===== src/rtl/i2c_slv_regif_pkg.sv =====
// Shared types and constants for the I2C register-file target: FSM states,
// ACK/NACK bus levels and the SCL-low timeout counter type.
package i2c_slv_regif_pkg;

  typedef enum logic [3:0] {
    ST_IDLE = 4'd0,
    ST_DEVA = 4'd1,
    ST_DACK = 4'd2,
    ST_REGA = 4'd3,
    ST_RACK = 4'd4,
    ST_WDAT = 4'd5,
    ST_WACK = 4'd6,
    ST_RDAT = 4'd7,
    ST_MACK = 4'd8,
    ST_IGNR = 4'd9
  } state_e;

  localparam logic SDA_ACK  = 1'b0;
  localparam logic SDA_NACK = 1'b1;

  localparam int TMO_W = 16;
  typedef logic [TMO_W-1:0] tmo_t;

endpackage


===== src/rtl/i2c_deglitch.sv =====
// Two-flop synchroniser followed by a glitch filter: the output follows the
// pad only after the new level has been stable for FILT_LEN clk cycles.
module i2c_deglitch #(
  parameter int FILT_LEN = 3
) (
  input  logic clk,
  input  logic srstz,
  input  logic i_pad,
  output logic o_filt
);

  localparam logic [2:0] CNT_LAST = 3'(FILT_LEN - 1);

  logic [1:0] sync_q;
  logic [2:0] cnt_q;
  logic       filt_q;

  // NOTE: sequential state uses non-blocking assignments only, so every
  // flop samples the pre-edge value of its neighbours.
  always_ff @(posedge clk) begin
    if (!srstz) begin
      sync_q <= 2'b11;
      cnt_q  <= '0;
      filt_q <= 1'b1;
    end else begin
      sync_q <= {sync_q[0], i_pad};
      if (sync_q[1] == filt_q) begin
        cnt_q <= '0;
      end else if (cnt_q == CNT_LAST) begin
        filt_q <= sync_q[1];
        cnt_q  <= '0;
      end else begin
        cnt_q <= cnt_q + 3'd1;
      end
    end
  end

  assign o_filt = filt_q;

endmodule


===== src/rtl/i2c_slv_regif.sv =====
// I2C target bridging SCL/SDA to single-cycle register write/read strobes.
// Optional SCL-stuck-low recovery is built when I2C_SCL_TIMEOUT_EN is defined.
module i2c_slv_regif
  import i2c_slv_regif_pkg::*;
#(
  parameter logic [6:0] DEV_ADDR = 7'h70,
  parameter int         FILT_LEN = 3
) (
  input  logic       clk,
  input  logic       srstz,
  input  logic       i_scl,
  input  logic       i_sda,
  output logic       o_sda_oe,
  output logic [7:0] o_addr,
  output logic [7:0] o_wdat,
  output logic       o_wr,
  output logic       o_rd,
  input  logic [7:0] i_rdat,
  output logic       o_busy
);

  logic scl_f, sda_f, scl_q, sda_q;
  logic scl_rise, scl_fall, start_det, stop_det, tmo_hit;

  i2c_deglitch #(.FILT_LEN(FILT_LEN)) u_scl_filt (
    .clk(clk), .srstz(srstz), .i_pad(i_scl), .o_filt(scl_f)
  );
  i2c_deglitch #(.FILT_LEN(FILT_LEN)) u_sda_filt (
    .clk(clk), .srstz(srstz), .i_pad(i_sda), .o_filt(sda_f)
  );

  assign scl_rise  =  scl_f & ~scl_q;
  assign scl_fall  = ~scl_f &  scl_q;
  assign start_det =  scl_f &  scl_q &  sda_q & ~sda_f;
  assign stop_det  =  scl_f &  scl_q & ~sda_q &  sda_f;

  state_e     state_q, state_d;
  logic [2:0] cnt_q, cnt_d;
  logic [7:0] shift_q, shift_d, addr_q, addr_d, wdat_q, wdat_d;
  logic       wr_q, wr_d, rd_q, rd_d, oe_q, oe_d, busy_q, busy_d, rw_q, rw_d;
  logic [7:0] byte_in;
  logic       last_bit;

  assign byte_in  = {shift_q[6:0], sda_f};
  assign last_bit = (cnt_q == 3'd7);

  // NOTE: every signal written here gets a default first, so no path can
  // leave one unassigned and infer a latch.
  always_comb begin
    state_d = state_q;
    cnt_d   = cnt_q;
    shift_d = shift_q;
    addr_d  = addr_q;
    wdat_d  = wdat_q;
    wr_d    = 1'b0;
    rd_d    = 1'b0;
    oe_d    = oe_q;
    busy_d  = busy_q;
    rw_d    = rw_q;
    if (rd_q) shift_d = i_rdat;

    if (stop_det || tmo_hit) begin
      state_d = ST_IDLE;
      oe_d    = 1'b0;
      busy_d  = 1'b0;
      cnt_d   = '0;
    end else if (start_det) begin
      state_d = ST_DEVA;
      oe_d    = 1'b0;
      busy_d  = 1'b1;
      cnt_d   = '0;
    end else begin
      unique case (state_q)
        ST_DEVA, ST_REGA, ST_WDAT: begin
          if (scl_fall) oe_d = 1'b0;
          if (scl_rise) begin
            shift_d = byte_in;
            cnt_d   = cnt_q + 3'd1;
            if (last_bit && state_q == ST_DEVA) begin
              rw_d    = byte_in[0];
              state_d = (byte_in[7:1] == DEV_ADDR) ? ST_DACK : ST_IGNR;
            end else if (last_bit && state_q == ST_REGA) begin
              addr_d  = byte_in;
              state_d = ST_RACK;
            end else if (last_bit) begin
              wdat_d  = byte_in;
              wr_d    = 1'b1;
              state_d = ST_WACK;
            end
          end
        end
        // cnt_q[0] marks that the ACK bit's SCL-rise has already passed.
        ST_DACK, ST_RACK, ST_WACK: begin
          if (scl_fall && !cnt_q[0]) begin
            oe_d = ~SDA_ACK;
          end else if (scl_fall) begin
            oe_d    = 1'b0;
            cnt_d   = '0;
            state_d = (state_q == ST_DACK) ? ST_REGA : ST_WDAT;
            if (state_q == ST_WACK) addr_d = addr_q + 8'd1;
          end
          if (scl_rise && state_q == ST_DACK && rw_q) begin
            rd_d    = 1'b1;
            cnt_d   = '0;
            state_d = ST_RDAT;
          end else if (scl_rise) begin
            cnt_d = 3'd1;
          end
        end
        ST_RDAT: begin
          if (scl_fall) oe_d = ~shift_q[7];
          if (scl_rise) begin
            shift_d = {shift_q[6:0], 1'b0};
            cnt_d   = cnt_q + 3'd1;
            if (last_bit) state_d = ST_MACK;
          end
        end
        ST_MACK: begin
          if (scl_fall) oe_d = 1'b0;
          if (scl_rise && sda_f == SDA_NACK) begin
            state_d = ST_IGNR;
          end else if (scl_rise) begin
            addr_d  = addr_q + 8'd1;
            rd_d    = 1'b1;
            state_d = ST_RDAT;
          end
        end
        default: ;
      endcase
    end
  end

  always_ff @(posedge clk) begin
    if (!srstz) begin
      scl_q   <= 1'b1;
      sda_q   <= 1'b1;
      state_q <= ST_IDLE;
      cnt_q   <= '0;
      shift_q <= '0;
      addr_q  <= '0;
      wdat_q  <= '0;
      wr_q    <= 1'b0;
      rd_q    <= 1'b0;
      oe_q    <= 1'b0;
      busy_q  <= 1'b0;
      rw_q    <= 1'b0;
    end else begin
      scl_q   <= scl_f;
      sda_q   <= sda_f;
      state_q <= state_d;
      cnt_q   <= cnt_d;
      shift_q <= shift_d;
      addr_q  <= addr_d;
      wdat_q  <= wdat_d;
      wr_q    <= wr_d;
      rd_q    <= rd_d;
      oe_q    <= oe_d;
      busy_q  <= busy_d;
      rw_q    <= rw_d;
    end
  end

`ifdef I2C_SCL_TIMEOUT_EN
  tmo_t tmo_q, tmo_d;

  assign tmo_hit = &tmo_q;

  always_comb begin
    tmo_d = tmo_q;
    if (scl_rise || !busy_q || tmo_hit) tmo_d = '0;
    else if (!scl_f)                    tmo_d = tmo_q + tmo_t'(1);
  end

  always_ff @(posedge clk) begin
    if (!srstz) tmo_q <= '0;
    else        tmo_q <= tmo_d;
  end
`else
  assign tmo_hit = 1'b0;
`endif

  assign o_sda_oe = oe_q;
  assign o_addr   = addr_q;
  assign o_wdat   = wdat_q;
  assign o_wr     = wr_q;
  assign o_rd     = rd_q;
  assign o_busy   = busy_q;

endmodule


===== config.mk =====
export PLATFORM = asap7
export DESIGN_NAME = i2c_slv_regif
export DESIGN_NICKNAME = d
export VERILOG_FILES = /design/src/rtl/i2c_slv_regif_pkg.sv /design/src/rtl/i2c_deglitch.sv /design/src/rtl/i2c_slv_regif.sv
export SDC_FILE = /design/constraint.sdc
export NUM_CORES = 1
export LEC_CHECK = 0
export BUFFER_PORTS_ARGS = -buffer_cell BUFx3_ASAP7_75t_R
export CORE_ASPECT_RATIO = 0.9
export CORE_MARGIN = 0.5
export CORE_UTILIZATION = 59
export CORNER = TC
export CTS_CLUSTER_DIAMETER = 25
export DETAILED_ROUTE_END_ITERATION = 12
export HOLD_SLACK_MARGIN = 2.0
export PLACE_DENSITY = 0.81
export SYNTH_ARGS = -nofsm -noshare
export SYNTH_HDL_FRONTEND = slang
export SYNTH_SLANG_ARGS = --single-unit

===== constraint.sdc =====
# times in ps, capacitances in fF
create_clock -name clk -period 380 [get_ports clk]
set_input_delay 76 -clock clk [delete_from_list [all_inputs] [get_ports clk]]
set_output_delay 76 -clock clk [all_outputs]
set_load 2 [all_outputs]

=== Yosys cells after proc, flatten, opt, wreduce, memory -nomap -nowiden ===
Cells that the tools add are included.

* Bitwise operators: 21
* Muxes and demuxes: 45
* Equal/unequal tests: 39
* $add $sub $neg: 4
* Reductions and logical operators: 30

{| class="wikitable"
|+ Operators by type and width
! operator !! number
|-
| $mux 8 || 13
|-
| $mux 4 || 12
|-
| $ne 4x4->1 const B || 6
|-
| $pmux 8 s3 || 1
|-
| $ne 2x2->1 const B || 11
|-
| $mux 3 || 6
|-
| $ne 3x3->1 const B || 6
|-
| $eq 4x3->1 const B || 4
|-
| $pmux 4 s4 || 1
|-
| $pmux 8 s2 || 1
|-
| $reduce_and 8->1 || 2
|-
| $reduce_or 3->1 || 5
|-
| $not 1->1 || 14
|-
| $reduce_and 11->1 || 1
|-
| $add 3x1->3 const B || 3
|-
| $add 8x1->8 const B || 1
|-
| $eq 4x2->1 const B || 2
|-
| $mux 1 || 8
|-
| $reduce_or 4->1 || 2
|-
| $and 1x1->1 || 7
|-
| $eq 7x7->1 const B || 1
|-
| $reduce_and 7->1 || 1
|-
| $reduce_or 7->1 || 1
|-
| $eq 3x2->1 const B || 2
|-
| other kinds (19) || 28
|}

* Register bits after elaboration: 50
* Output and inout port bits: 20

=== Depth between registers and ports, before layout ===
Gate-level depths: netlist (run 1).

* Depth in word-level cells: 7
* Gate-level depth with buffers: 8
* Gate-level depth less buffers: 5

=== Hierarchy ===
A second synthesis (run 1) with hierarchy kept.

* Cells, all modules: 340
* Area total of the unflattened synthesis: 41.509 um^2

{| class="wikitable"
|+ By module, submodules not included
! module !! times used !! cells each !! seq. area each (um^2) !! area an instance (um^2)
|-
| i2c_slv_regif || 1 || 288 || 11.081 || 34.453
|-
| i2c_deglitch || 2 || 26 || 1.750 || 3.528
|}

=== Worst setup path after synthesis (run 1) ===
Ideal clock, no wire load.

* Path kind: reg-to-reg
* Start: register cnt_q[0]
* End: register wdat_q[7] (netlist: o_wdat[7])
* Stages on the path, launching flop included: 8
* Clock period less this slack: 298.1 ps
* Buffers on the path: 2
* Slack: 81.9 ps
* Setup time: 20.1 ps
* Arrival: 278.0 ps
* Path through: DFFHQNx1 OR3x1 OR3x1 OR4x1 BUFx3 BUFx4f NAND2x1 OA211x2

* Longest elaborated chain between the ends: 4
* Elaborated cells between the ends (all ways): 6
* Those cells by class: eq/ne: 1; bitwise: 2; reduce/logical: 3

{| class="wikitable"
|+ Ends and longest elaborated chain
! item !! line !! source
|-
| start, declared || i2c_slv_regif.sv:38 || <nowiki>logic [2:0] cnt_q, cnt_d;</nowiki>
|-
| start signal, assigned || i2c_slv_regif.sv:151 || <nowiki>cnt_q <= cnt_d;</nowiki>
|-
| $eq 3x3->1 * || i2c_slv_regif.sv:45 || <nowiki>assign last_bit = (cnt_q == 3'd7);</nowiki>
|-
| $logic_and 1x1->1, on equally long branches || i2c_slv_regif.sv:82, i2c_slv_regif.sv:79 ||
|-
| $not 1->1 (no line) || n/a ||
|-
| $reduce_and 7->1 (no line) * || n/a ||
|-
| end signal, assigned || i2c_slv_regif.sv:154 || <nowiki>wdat_q <= wdat_d;</nowiki>
|-
| end, declared || i2c_slv_regif.sv:39 || <nowiki>logic [7:0] shift_q, shift_d, addr_q, addr_d, wdat_q, wdat_d;</nowiki>
|}

Every way passes the cells marked *; elsewhere a longest branch is shown, timed or not.
A chain may end at the register's enable or synchronous reset.

=== Final worst setup path (run 1) ===
* Start: register cnt_q[0]
* End: register wdat_q[4] (netlist: o_wdat[4])

Same word-level chain as after synthesis.

==> summary.txt, run 1 <==
Synthesis
  – Main synth FF type: DFFHQNx1
  – Simple-Gate Fraction of Synth Area: a little over a quarter
  – Cells after Synth: ~320
  – Register area share after synthesis: approximately 35%
  – Adder-Cell Fraction of Synth Area: 0%
  – Syn_nets: roughly 330
  – #FFs+latches synth: 50
  – Unique masters post-synth: 39
  – Post-synthesis async set-or-reset flop share: 0%
  – Ys Warns: 1
  – Avg Cell Area, Syn: about 0.13 sq um
  – Xor and xnor area share after synthesis: under 10%
  – Area fraction in compound gates after synthesis: ~28%
  – Combinational family with the most area after synthesis: compound AO/OA/AOI/OAI gates
  – Mapped cell area: 41.2 sq um

Place
  – DP Area: 44.5 sq um
  – Port bufs: 31
  – Routability Congestion: between 0.5 and 0.6
  – Post-DP HPWL: 554 microns

Clock network
  – # hold bufs at CTS: 0
  – CTS H-Tree Depth: 2
  – Worst-Skew Late Latency: slightly below 60 ps
  – Post-CTS sizing: 0
  – CTS root buffer: BUFx2
  – Num Clock Sinks: 50
  – CTS buffer count: 5
  – Postcts setup bufs: 0
  – Clock Tree Buf Depth: 2
  – CTS tree: done
  – CTS clk-pin slew, worst paths: a little under 50 ps

Cells and area
  – Ant diodes: 0
  – Most frequent cells in the layout: DFFHQNx1 (50), INVx1 (46), BUFx3 (34)
  – Share of cells above drive strength 1: between 30% and 40%
  – Synthesis-to-finish area growth: 10.5%
  – Final Cell Area: roughly 46 sq um
  – Most common cell after layout, fill and taps aside: DFFHQNx1
  – Util after Layout: between 60% and 70%
  – Net count reported at finish: between 300 and 400

Setup path
  – CP startpoint kind: register
  – Worst R2R Path Depth: 5
  – WS Path Type: register to register
  – Worst-path maximum fanout: 17
  – WP data arrival: 378 ps
  – WP data required: 427 ps
  – Critical Path End Type: register

Timing
  – Final Hold Viols: 0
  – Worst-margin pin slew: approximately 140 ps
  – Setup tns final: 0 ps
  – # setup viols final: 0
  – Max-slew violation count: 0
  – Final period util: between 80% and 90%
  – Worst Clk Skew: 6.01 ps
  – Fin crit period: between 300 and 400 ps
  – Hold_ws: 29.0 ps
  – Slew margin rel.: 57.0%
  – RSZ-0062 raised after global routing: false
  – F_max: ~3000 MHz

Floorplan
  – Die height: between 8 and 9 microns
  – IO Count: 32
  – # rows: 29
  – Die Area: between 80 and 90 sq um
  – Initial core utilization: between 60% and 70%
  – Core area: slightly below 70 sq um
  – Die width: approximately 9.8 microns

Detailed routing
  – DRT Pass-1 Iters: 4
  – M3 WL post-DR: about 350 microns
  – Residual DRC count: 0
  – Post-DRT Antenna Nets: 0
  – DRT M2 WL: ~280 microns
  – Vias/cell: ~7.6
  – Detail Route M4 WL: between 90 and 100 microns
  – Vias: roughly 3100
  – Detailed Route WL: ~750 microns
  – 1st-iter DRT viols: 76
  – Routed length per instance: approximately 1.8 microns

Global route
  – Vias in the first global route: 2700
  – First-pass GRT wire length: around 1200 microns
  – GRT Total Usage: a little over a tenth
  – Remaining Overflow, GRT: 0
  – Largest net degree at the start of global routing: 38

Flow run
  – MaxCap Viol Count: 0

Pwr
  – Leakage: 43.5 nW
  – P per Cell Area: between 10000 and 15000 mW/mm^2
  – Power, Total: 0.473 mW
  – VDD IR max: around 3300 uV

Status
  – Status: finished, final reports clean

Worst hold path
  – Worst hold-check path type: input port to register
  – Hold path cells: 2
[critical path: stages, from the launching register on]
cell and delay [ps]:
DFFHQNx1 82, OR3x1 48, OR3x1 38, OR4x1 89, NAND2x1 26, OA211x2 30
[report_power, final]
part,leakage [nW],switching (mW),internal [mW]
clock,1.35,0.0536,0.0462
sequential,11.0,0.0149,0.167
combinational,31.2,0.104,0.0864
total,43.5,0.173,0.300
[registers in the layout (all words and copies together), names as in the netlist, 2 cells and up]
register           flops
o_addr                 8
o_wdat                 8
shift_q                8
state_q                4
cnt_q                  3
u_scl_filt.cnt_q       3
u_sda_filt.cnt_q       3
u_scl_filt.sync_q      2
u_sda_filt.sync_q      2
[metrics by stage]
step | std cells | worst slack (ps)
3_3_place_gp | 398 | 63.0
6_report | 406 | 49.4
5_1_grt | 406 | 42.7
4_1_cts | 406 | 52.5
3_5_place_dp | 398 | 57.6
2_1_floorplan | 322 | 81.9
[worst paths after layout]
path	from	endpoint	slack, ps
worst max register to register	cnt_q[0]	o_wdat[4]	49
worst min-delay path	i_scl	u_scl_filt.sync_q[0]	29
worst max-delay path	cnt_q[0]	o_wdat[4]	49
worst min register to register	u_sda_filt.sync_q[0]	u_sda_filt.sync_q[1]	46
[per-layer routing]
| metal | share of wire, % | vias to the layer above | global-route usage, % |
|---|---|---|---|
| M7 | 0 | - | 0 |
| M6 | 0 | 0 | 0 |
| M5 | 2.3 | 0 | 2.34 |
| M4 | 13 | 26 | 2.94 |
| M3 | 47 | 245 | 20.3 |
| M2 | 38 | 1587 | 26.2 |
| M1 | - | 1208 | - |
[cell families (layout without fill, tap and decap cells)]
family	count (synthesis)	after routing
buf+inv	63	89
xor+xnor	4	4
simple gates	115	115
compound gates	90	90
flops	50	50
[synthesized netlist by cell type (2+ instances only)]
| library cell | n | area, sq um |
|---|---|---|
| OR5x1 | 2 | 0.233 |
| INVx1 | 46 | 2.01 |
| OAI21x1 | 11 | 1.28 |
| AOI221x1 | 4 | 0.816 |
| BUFx3 | 4 | 0.350 |
| AND5x1 | 4 | 0.467 |
| BUFx4f | 2 | 0.233 |
| AOI211x1 | 3 | 0.525 |
| AO21x1 | 4 | 0.350 |
| OA31x2 | 5 | 1.09 |
| AND3x1 | 15 | 1.31 |
| XOR2x2 | 3 | 0.481 |
| NOR2x1 | 6 | 0.525 |
| OR4x1 | 11 | 1.12 |
| AO32x1 | 10 | 1.17 |
| OA211x2 | 19 | 2.22 |
| BUFx2 | 9 | 0.656 |
| AOI22x1 | 4 | 0.583 |
| DFFHQNx1 | 50 | 14.6 |
| AND4x1 | 7 | 0.714 |
| OA21x2 | 16 | 1.63 |
| OR3x1 | 15 | 1.31 |
| NAND2x1 | 19 | 1.66 |
| AOI21x1 | 2 | 0.233 |
| AO221x1 | 7 | 1.02 |
| AND2x2 | 27 | 2.36 |
| OR2x2 | 5 | 0.437 |
[layout make-up]
| cell class | instances | area [sq um] |
|---|---|---|
| Multi-Input combinational cell | 209 | 23.2 |
| Fill cell | 350 | 23.0 |
| Sequential cell | 50 | 14.6 |
| Timing Repair Buffer | 34 | 2.97 |
| Inverter | 47 | 2.07 |
| Tap cell | 58 | 1.69 |
| Clock buffer | 7 | 0.919 |
| Clock inverter | 1 | 0.117 |
(Power assumes the default switching activity.)
==> run 2, diff against run 1 <==
--- a/config.mk
+++ b/config.mk
@@ -9,3 +9,3 @@
 export CORE_ASPECT_RATIO = 0.9
-export CORE_MARGIN = 0.5
+export CORE_MARGIN = 1
 export CORE_UTILIZATION = 59
@@ -14,3 +14,3 @@
 export DETAILED_ROUTE_END_ITERATION = 12
-export HOLD_SLACK_MARGIN = 2.0
+export HOLD_SLACK_MARGIN = 8.0
 export PLACE_DENSITY = 0.81
--- a/constraint.sdc
+++ b/constraint.sdc
@@ -4,2 +4,2 @@
 set_output_delay 76 -clock clk [all_outputs]
-set_load 2 [all_outputs]
+set_load 5 [all_outputs]
==> summary.txt, run 2 (synthesized netlist as in run 1, its figures left out) <==
Status
  – Status: finished, final reports clean

Flow run
  – MaxCap Viol Count: 0 (unchanged)

Floorplan
  – Core area: 68.5 sq um (unchanged)
  – Initial core utilization: 60.2% (unchanged)
  – IO Count: 32 (unchanged)
  – Die height: 9.93 microns (+11%)
  – # rows: 29 (unchanged)
  – Die Area: 107 sq um (+23%)
  – Die width: 10.8 microns (+10%)

Detailed routing
  – DRT M2 WL: 290 microns (+3.2%)
  – Post-DRT Antenna Nets: 0 (unchanged)
  – DRT Pass-1 Iters: 4 (unchanged)
  – Vias: 3078 (+0.39%)
  – 1st-iter DRT viols: 92 (+21%)
  – Residual DRC count: 0 (unchanged)
  – Detail Route M4 WL: 97 microns (+3.2%)
  – Detailed Route WL: 779 microns (+4.4%)
  – M3 WL post-DR: 374 microns (+5.9%)
  – Routed length per instance: 1.92 microns (+4.7%)
  – Vias/cell: 7.60 (+0.64%)

Setup path
  – WS Path Type: register to register
  – CP startpoint kind: register
  – Worst R2R Path Depth: 5 (unchanged)
  – WP data arrival: 380 ps (+3 ps)
  – Worst-path maximum fanout: 17 (unchanged)
  – WP data required: 426 ps (about the same)
  – Critical Path End Type: register

Cells and area
  – Most common cell after layout, fill and taps aside: DFFHQNx1
  – Filler cells: 356 (+1.7%)
  – Most frequent cells in the layout: DFFHQNx1 (50), INVx1 (46), BUFx3 (33)
  – Ant diodes: 0 (unchanged)
  – Share of cells above drive strength 1: 35.7% (-0.18 points)
  – Synthesis-to-finish area growth: 10.0%
  – Net count reported at finish: 358 (-0.28%)

Place
  – Port bufs: 31 (unchanged)
  – Pre-CTS WS: 55.6 ps (-2.05 ps)
  – Routability Congestion: 0.597 (+3.2%)
  – Post-DP HPWL: 571 microns (+3.0%)

Clock network
  – CTS buffer count: 5 (unchanged)
  – Postcts setup bufs: 0 (unchanged)
  – # hold bufs at CTS: 0 (unchanged)
  – CTS H-Tree Depth: 2 (unchanged)
  – Clock Tree Buf Depth: 2 (unchanged)
  – Post-CTS sizing: 0 (unchanged)
  – Worst-Skew Late Latency: 58 ps (about the same)
  – Num Clock Sinks: 50 (unchanged)
  – CTS clk-pin slew, worst paths: 47 ps (-2 ps)
  – CTS tree: done
  – CTS root buffer: BUFx2

Timing
  – Final period util: 88.0% (+1.0 points)
  – F_max: 2990 MHz (-1.2%)
  – Final Hold Viols: 0 (unchanged)
  – Final setup margin: 45.5 ps (-3.93 ps)
  – Slew margin rel.: 56.4% (-0.58 points)
  – RSZ-0062 raised after global routing: false
  – # setup viols final: 0 (unchanged)
  – Worst Clk Skew: 5.20 ps (-0.815 ps)
  – Fin crit period: 334 ps (+3.93 ps)
  – Worst-margin pin slew: 139 ps (+1.85 ps)
  – Setup tns final: 0 ps (unchanged)
  – Max-slew violation count: 0 (unchanged)

Global route
  – Remaining Overflow, GRT: 0 (unchanged)
  – Vias in the first global route: 2783 (+3.1%)
  – GRT Total Usage: 8.99% (-1.7 points)
  – Largest net degree at the start of global routing: 38 (unchanged)
  – First-pass GRT wire length: 1250 microns (+3.3%)

Pwr
  – Logic pwr share: 41.2% (+0.8 points)
  – Sw frac: 37.1% (+0.50 points)
  – Int Pwr: 0.297 mW (-0.97%)
  – Leakage: 43.1 nW (-0.79%)
  – Psw: 0.175 mW (+1.2%)
  – VDD IR max: 3030 uV (-8.4%)
  – P per Cell Area: 10400 mW/mm^2 (+0.20%)
  – Clock network fraction of total power: 20.2% (-0.9 points)
  – Sequential share of power: 38.6% (about the same)

Worst hold path
  – Hold path cells: 2 (unchanged)
  – Worst hold-check path type: input port to register
[run 2: changes by cell type in the layout (fill, tap and decap cells not counted), sizes merged]
| cell | delta |
|---|---|
| BUF | -1 |
[run 2: final timing paths]
check                                          start                   end  slack (ps)
worst min register to register  u_sda_filt.sync_q[0]  u_sda_filt.sync_q[1]          46
worst min-delay path                           i_scl  u_scl_filt.sync_q[0]          30
worst max register to register              cnt_q[0]             o_wdat[6]          46
worst max-delay path                        cnt_q[0]             o_wdat[6]          46
[run 2: layout make-up]
| cell class | count | area [sq um] | area share [%] |
|---|---|---|---|
| multi-input combinational | 209 | 23.2 | 51.1 |
| sequential | 50 | 14.6 | 32.2 |
| timing repair buffer | 33 | 2.89 | 6.37 |
| inverter | 47 | 2.07 | 4.57 |
| tap | 58 | 1.69 | 3.73 |
| clock buffer | 7 | 0.875 | 1.93 |
| clock inverter | 1 | 0.0729 | 0.161 |
[run 2: power by group through the flow]
stage / Combinational [mW] / Clock [mW] / Sequential, mW
CTS: 0.192 / 0.0949 / 0.182
global placement: 0.189 / 0 / 0.189
global route: 0.200 / 0.0994 / 0.183
detailed placement: 0.191 / 0 / 0.189
finish: 0.195 / 0.0951 / 0.182
floorplan: 0.184 / 0 / 0.179
[run 2: layer usage]
layer  global-route usage (%)  up-vias  share of wire (%)
M7                          0        -                  0
M6                          0        0                  0
M5                       1.81        0                2.2
M4                       2.80       25                 12
M3                       17.5      227                 48
M2                       21.6     1620                 37
M1                          -     1206                  -
[run 2: worst max-delay path: stages, from the launching register on]
cell and delay (ps):
DFFHQNx1 82, OR3x1 49, OR3x1 39, OR4x1 89, NAND2x1 27, OA211x2 31
[run 2: metrics by stage]
| stage | hold slack, ps | cells | power (mW) | cell area [sq um] | util (%) |
|---|---|---|---|---|---|
| 2_1_floorplan | 45.7 | 322 | 0.363 | 41.2 | - |
| 3_5_place_dp | 47.4 | 397 | 0.380 | 44.4 | 64.8 |
| 4_1_cts | 29.6 | 405 | 0.468 | 45.3 | 66.2 |
| 5_1_grt | 25.0 | 405 | 0.483 | 45.3 | 66.2 |
| 6_report | 30.5 | 405 | 0.472 | 45.3 | 66.2 |
| 3_3_place_gp | 46.4 | 397 | 0.378 | 44.4 | 64.8 |
==> run 3, diff against run 2 <==
- CORE_UTILIZATION: 59 -> 41
- GPL_ROUTABILITY_DRIVEN: not set -> 0
- PLACE_DENSITY: 0.81 -> not set
==> summary.txt, run 3 (synthesized netlist as in run 1, its figures left out) <==
Status
  – Status: finished, final reports clean

Timing
  – Final Hold Viols: 0 (unchanged)
  – Worst Clk Skew: 7.14 ps (+1.95 ps)
  – RSZ-0062 raised after global routing: false
  – Final period util: 86.7% (-1.3 points)
  – # setup viols final: 0 (unchanged)
  – Worst-margin pin slew: 149 ps (+9.14 ps)
  – Max-slew violation count: 0 (unchanged)
  – Final setup margin: 50.6 ps (+5.07 ps)
  – Fin crit period: 329 ps (-5.07 ps)
  – Setup tns final: 0 ps (unchanged)
  – Slew margin rel.: 53.6% (-2.9 points)
  – F_max: 3040 MHz (+1.5%)

Clock network
  – CTS H-Tree Depth: 2 (unchanged)
  – Num Clock Sinks: 50 (unchanged)
  – CTS root buffer: BUFx2
  – Clock Tree Buf Depth: 2 (unchanged)
  – CTS tree: done
  – CTS clk-pin slew, worst paths: 50 ps (+4 ps)
  – # hold bufs at CTS: 0 (unchanged)
  – Worst-Skew Late Latency: 60 ps (+2 ps)
  – Post-CTS sizing: 0 (unchanged)
  – Postcts setup bufs: 0 (unchanged)
  – CTS buffer count: 5 (unchanged)

Pwr
  – Logic pwr share: 40.8% (-0.4 points)
  – P per Cell Area: 10300 mW/mm^2 (-0.86%)
  – Psw: 0.176 mW (+0.45%)
  – Clock network fraction of total power: 20.4% (+0.2 points)
  – VDD IR max: 3730 uV (+23%)
  – Sw frac: 37.3% (+0.18 points)
  – Leakage: 43.4 nW (+0.60%)
  – Sequential share of power: 38.7% (about the same)
  – Power, Total: 0.472 mW (about the same)
  – Int Pwr: 0.296 mW (-0.32%)

Global route
  – Largest net degree at the start of global routing: 38 (unchanged)
  – Grt M3 use: 12.8% (-4.7 points)
  – First-pass GRT wire length: 1340 microns (+7.4%)
  – Vias in the first global route: 2740 (-1.5%)
  – GRT Total Usage: 6.97% (-2.0 points)
  – GR Layer Usage M2: 17.7% (-3.9 points)
  – Most Crowded Layer GR: M2
  – Remaining Overflow, GRT: 0 (unchanged)
  – M4 usage: 1.86% (-0.94 points)

Floorplan
  – # rows: 34 (+17%)
  – Die height: 11.5 microns (+16%)
  – Die width: 12.6 microns (+16%)
  – Initial core utilization: 42.6% (-18 points)
  – IO Count: 32 (unchanged)
  – Core area: 96.7 sq um (+41%)
  – Die Area: 145 sq um (+35%)

Cells and area
  – Share of cells above drive strength 1: 35.9% (+0.18 points)
  – Final Cell Area: 45.7 sq um (+0.84%)
  – Final Non-Filler Cells: 416 (+2.7%)
  – Most common cell after layout, fill and taps aside: DFFHQNx1
  – Sequential cell area: 14.6 sq um (unchanged)
  – Filler cells: 497 (+40%)
  – Most frequent cells in the layout: DFFHQNx1 (50), INVx1 (46), BUFx3 (34)
  – Ant diodes: 0 (unchanged)
  – Multi-input logic area: 23.2 sq um (unchanged)
  – Synthesis-to-finish area growth: 11.0%
  – Net count reported at finish: 359 (+0.28%)

Detailed routing
  – Vias/cell: 7.47 (-1.7%)
  – Routed length per instance: 1.99 microns (+3.5%)
  – DRT Pass-1 Iters: 3 (-1)
  – 1st-iter DRT viols: 84 (-8.7%)
  – Residual DRC count: 0 (unchanged)
  – Vias: 3109 (+1.0%)
  – Detailed Route WL: 828 microns (+6.3%)
  – Post-DRT Antenna Nets: 0 (unchanged)

Place
  – DP Area: 44.8 sq um (+0.85%)
  – Placed Cells: 408 (+2.8%)
  – Pre-CTS WS: 58.5 ps (+2.96 ps)
  – Post-DP HPWL: 601 microns (+5.4%)
  – Port bufs: 31 (unchanged)

Setup path
  – WP data arrival: 372 ps (-8 ps)
  – Worst-path maximum fanout: 12 (-5)
  – CP startpoint kind: register
  – WS Path Type: register to register
  – WP data required: 423 ps (-3 ps)
  – Critical Path End Type: register

Flow run
  – MaxCap Viol Count: 0 (unchanged)

Worst hold path
  – Worst hold-check path type: input port to register
==> run 3: layout make-up <==
type | count | area share (%)
Multi-Input combinational cell | 209 | 50.7
Timing Repair Buffer | 34 | 6.51
Clock buffer | 7 | 1.91
Clock inverter | 1 | 0.159
Inverter | 47 | 4.53
Tap cell | 68 | 4.34
Sequential cell | 50 | 31.9
==> run 3: worst paths after layout <==
check	startpoint	end	slack (ps)	cells past startpoint
setup / recovery	state_q[2]	o_addr[7]	51	5
hold / removal	i_sda	u_sda_filt.sync_q[0]	28	2
setup reg to reg	state_q[2]	o_addr[7]	51	5
hold reg to reg	u_scl_filt.sync_q[0]	u_scl_filt.sync_q[1]	38	1
==> run 3: metal layers <==
layer	part of all wire (%)	vias to the layer above	wire length, microns
M3	45	189	371
M7	0	-	0
M1	-	1208	-
M2	43	1688	354
M5	2.8	0	23
M6	0	0	0
M4	9.4	24	78
==> run 3: worst max-delay path: stages, from the launching register on <==
cell      delay, ps
DFFHQNx1        101
AND3x4           56
AO22x1           58
OA21x2           35
OR4x1            42
AOI221x1         16
==> run 3: power by group through the flow <==
stage / sequential [mW] / combinational, mW / clock, mW
6_report: 0.183 / 0.193 / 0.0964
5_1_grt: 0.183 / 0.201 / 0.102
4_1_cts: 0.182 / 0.190 / 0.0970
3_5_place_dp: 0.190 / 0.189 / 0
3_3_place_gp: 0.190 / 0.190 / 0
2_1_floorplan: 0.179 / 0.184 / 0
==> run 3: metrics by stage <==
stage	utilization, %	hold WS, ps
finish	47.3	28.0
global route	47.3	23.2
floorplan	-	45.7
CTS	47.3	27.8
global placement	46.3	46.4
detailed placement	46.3	46.4
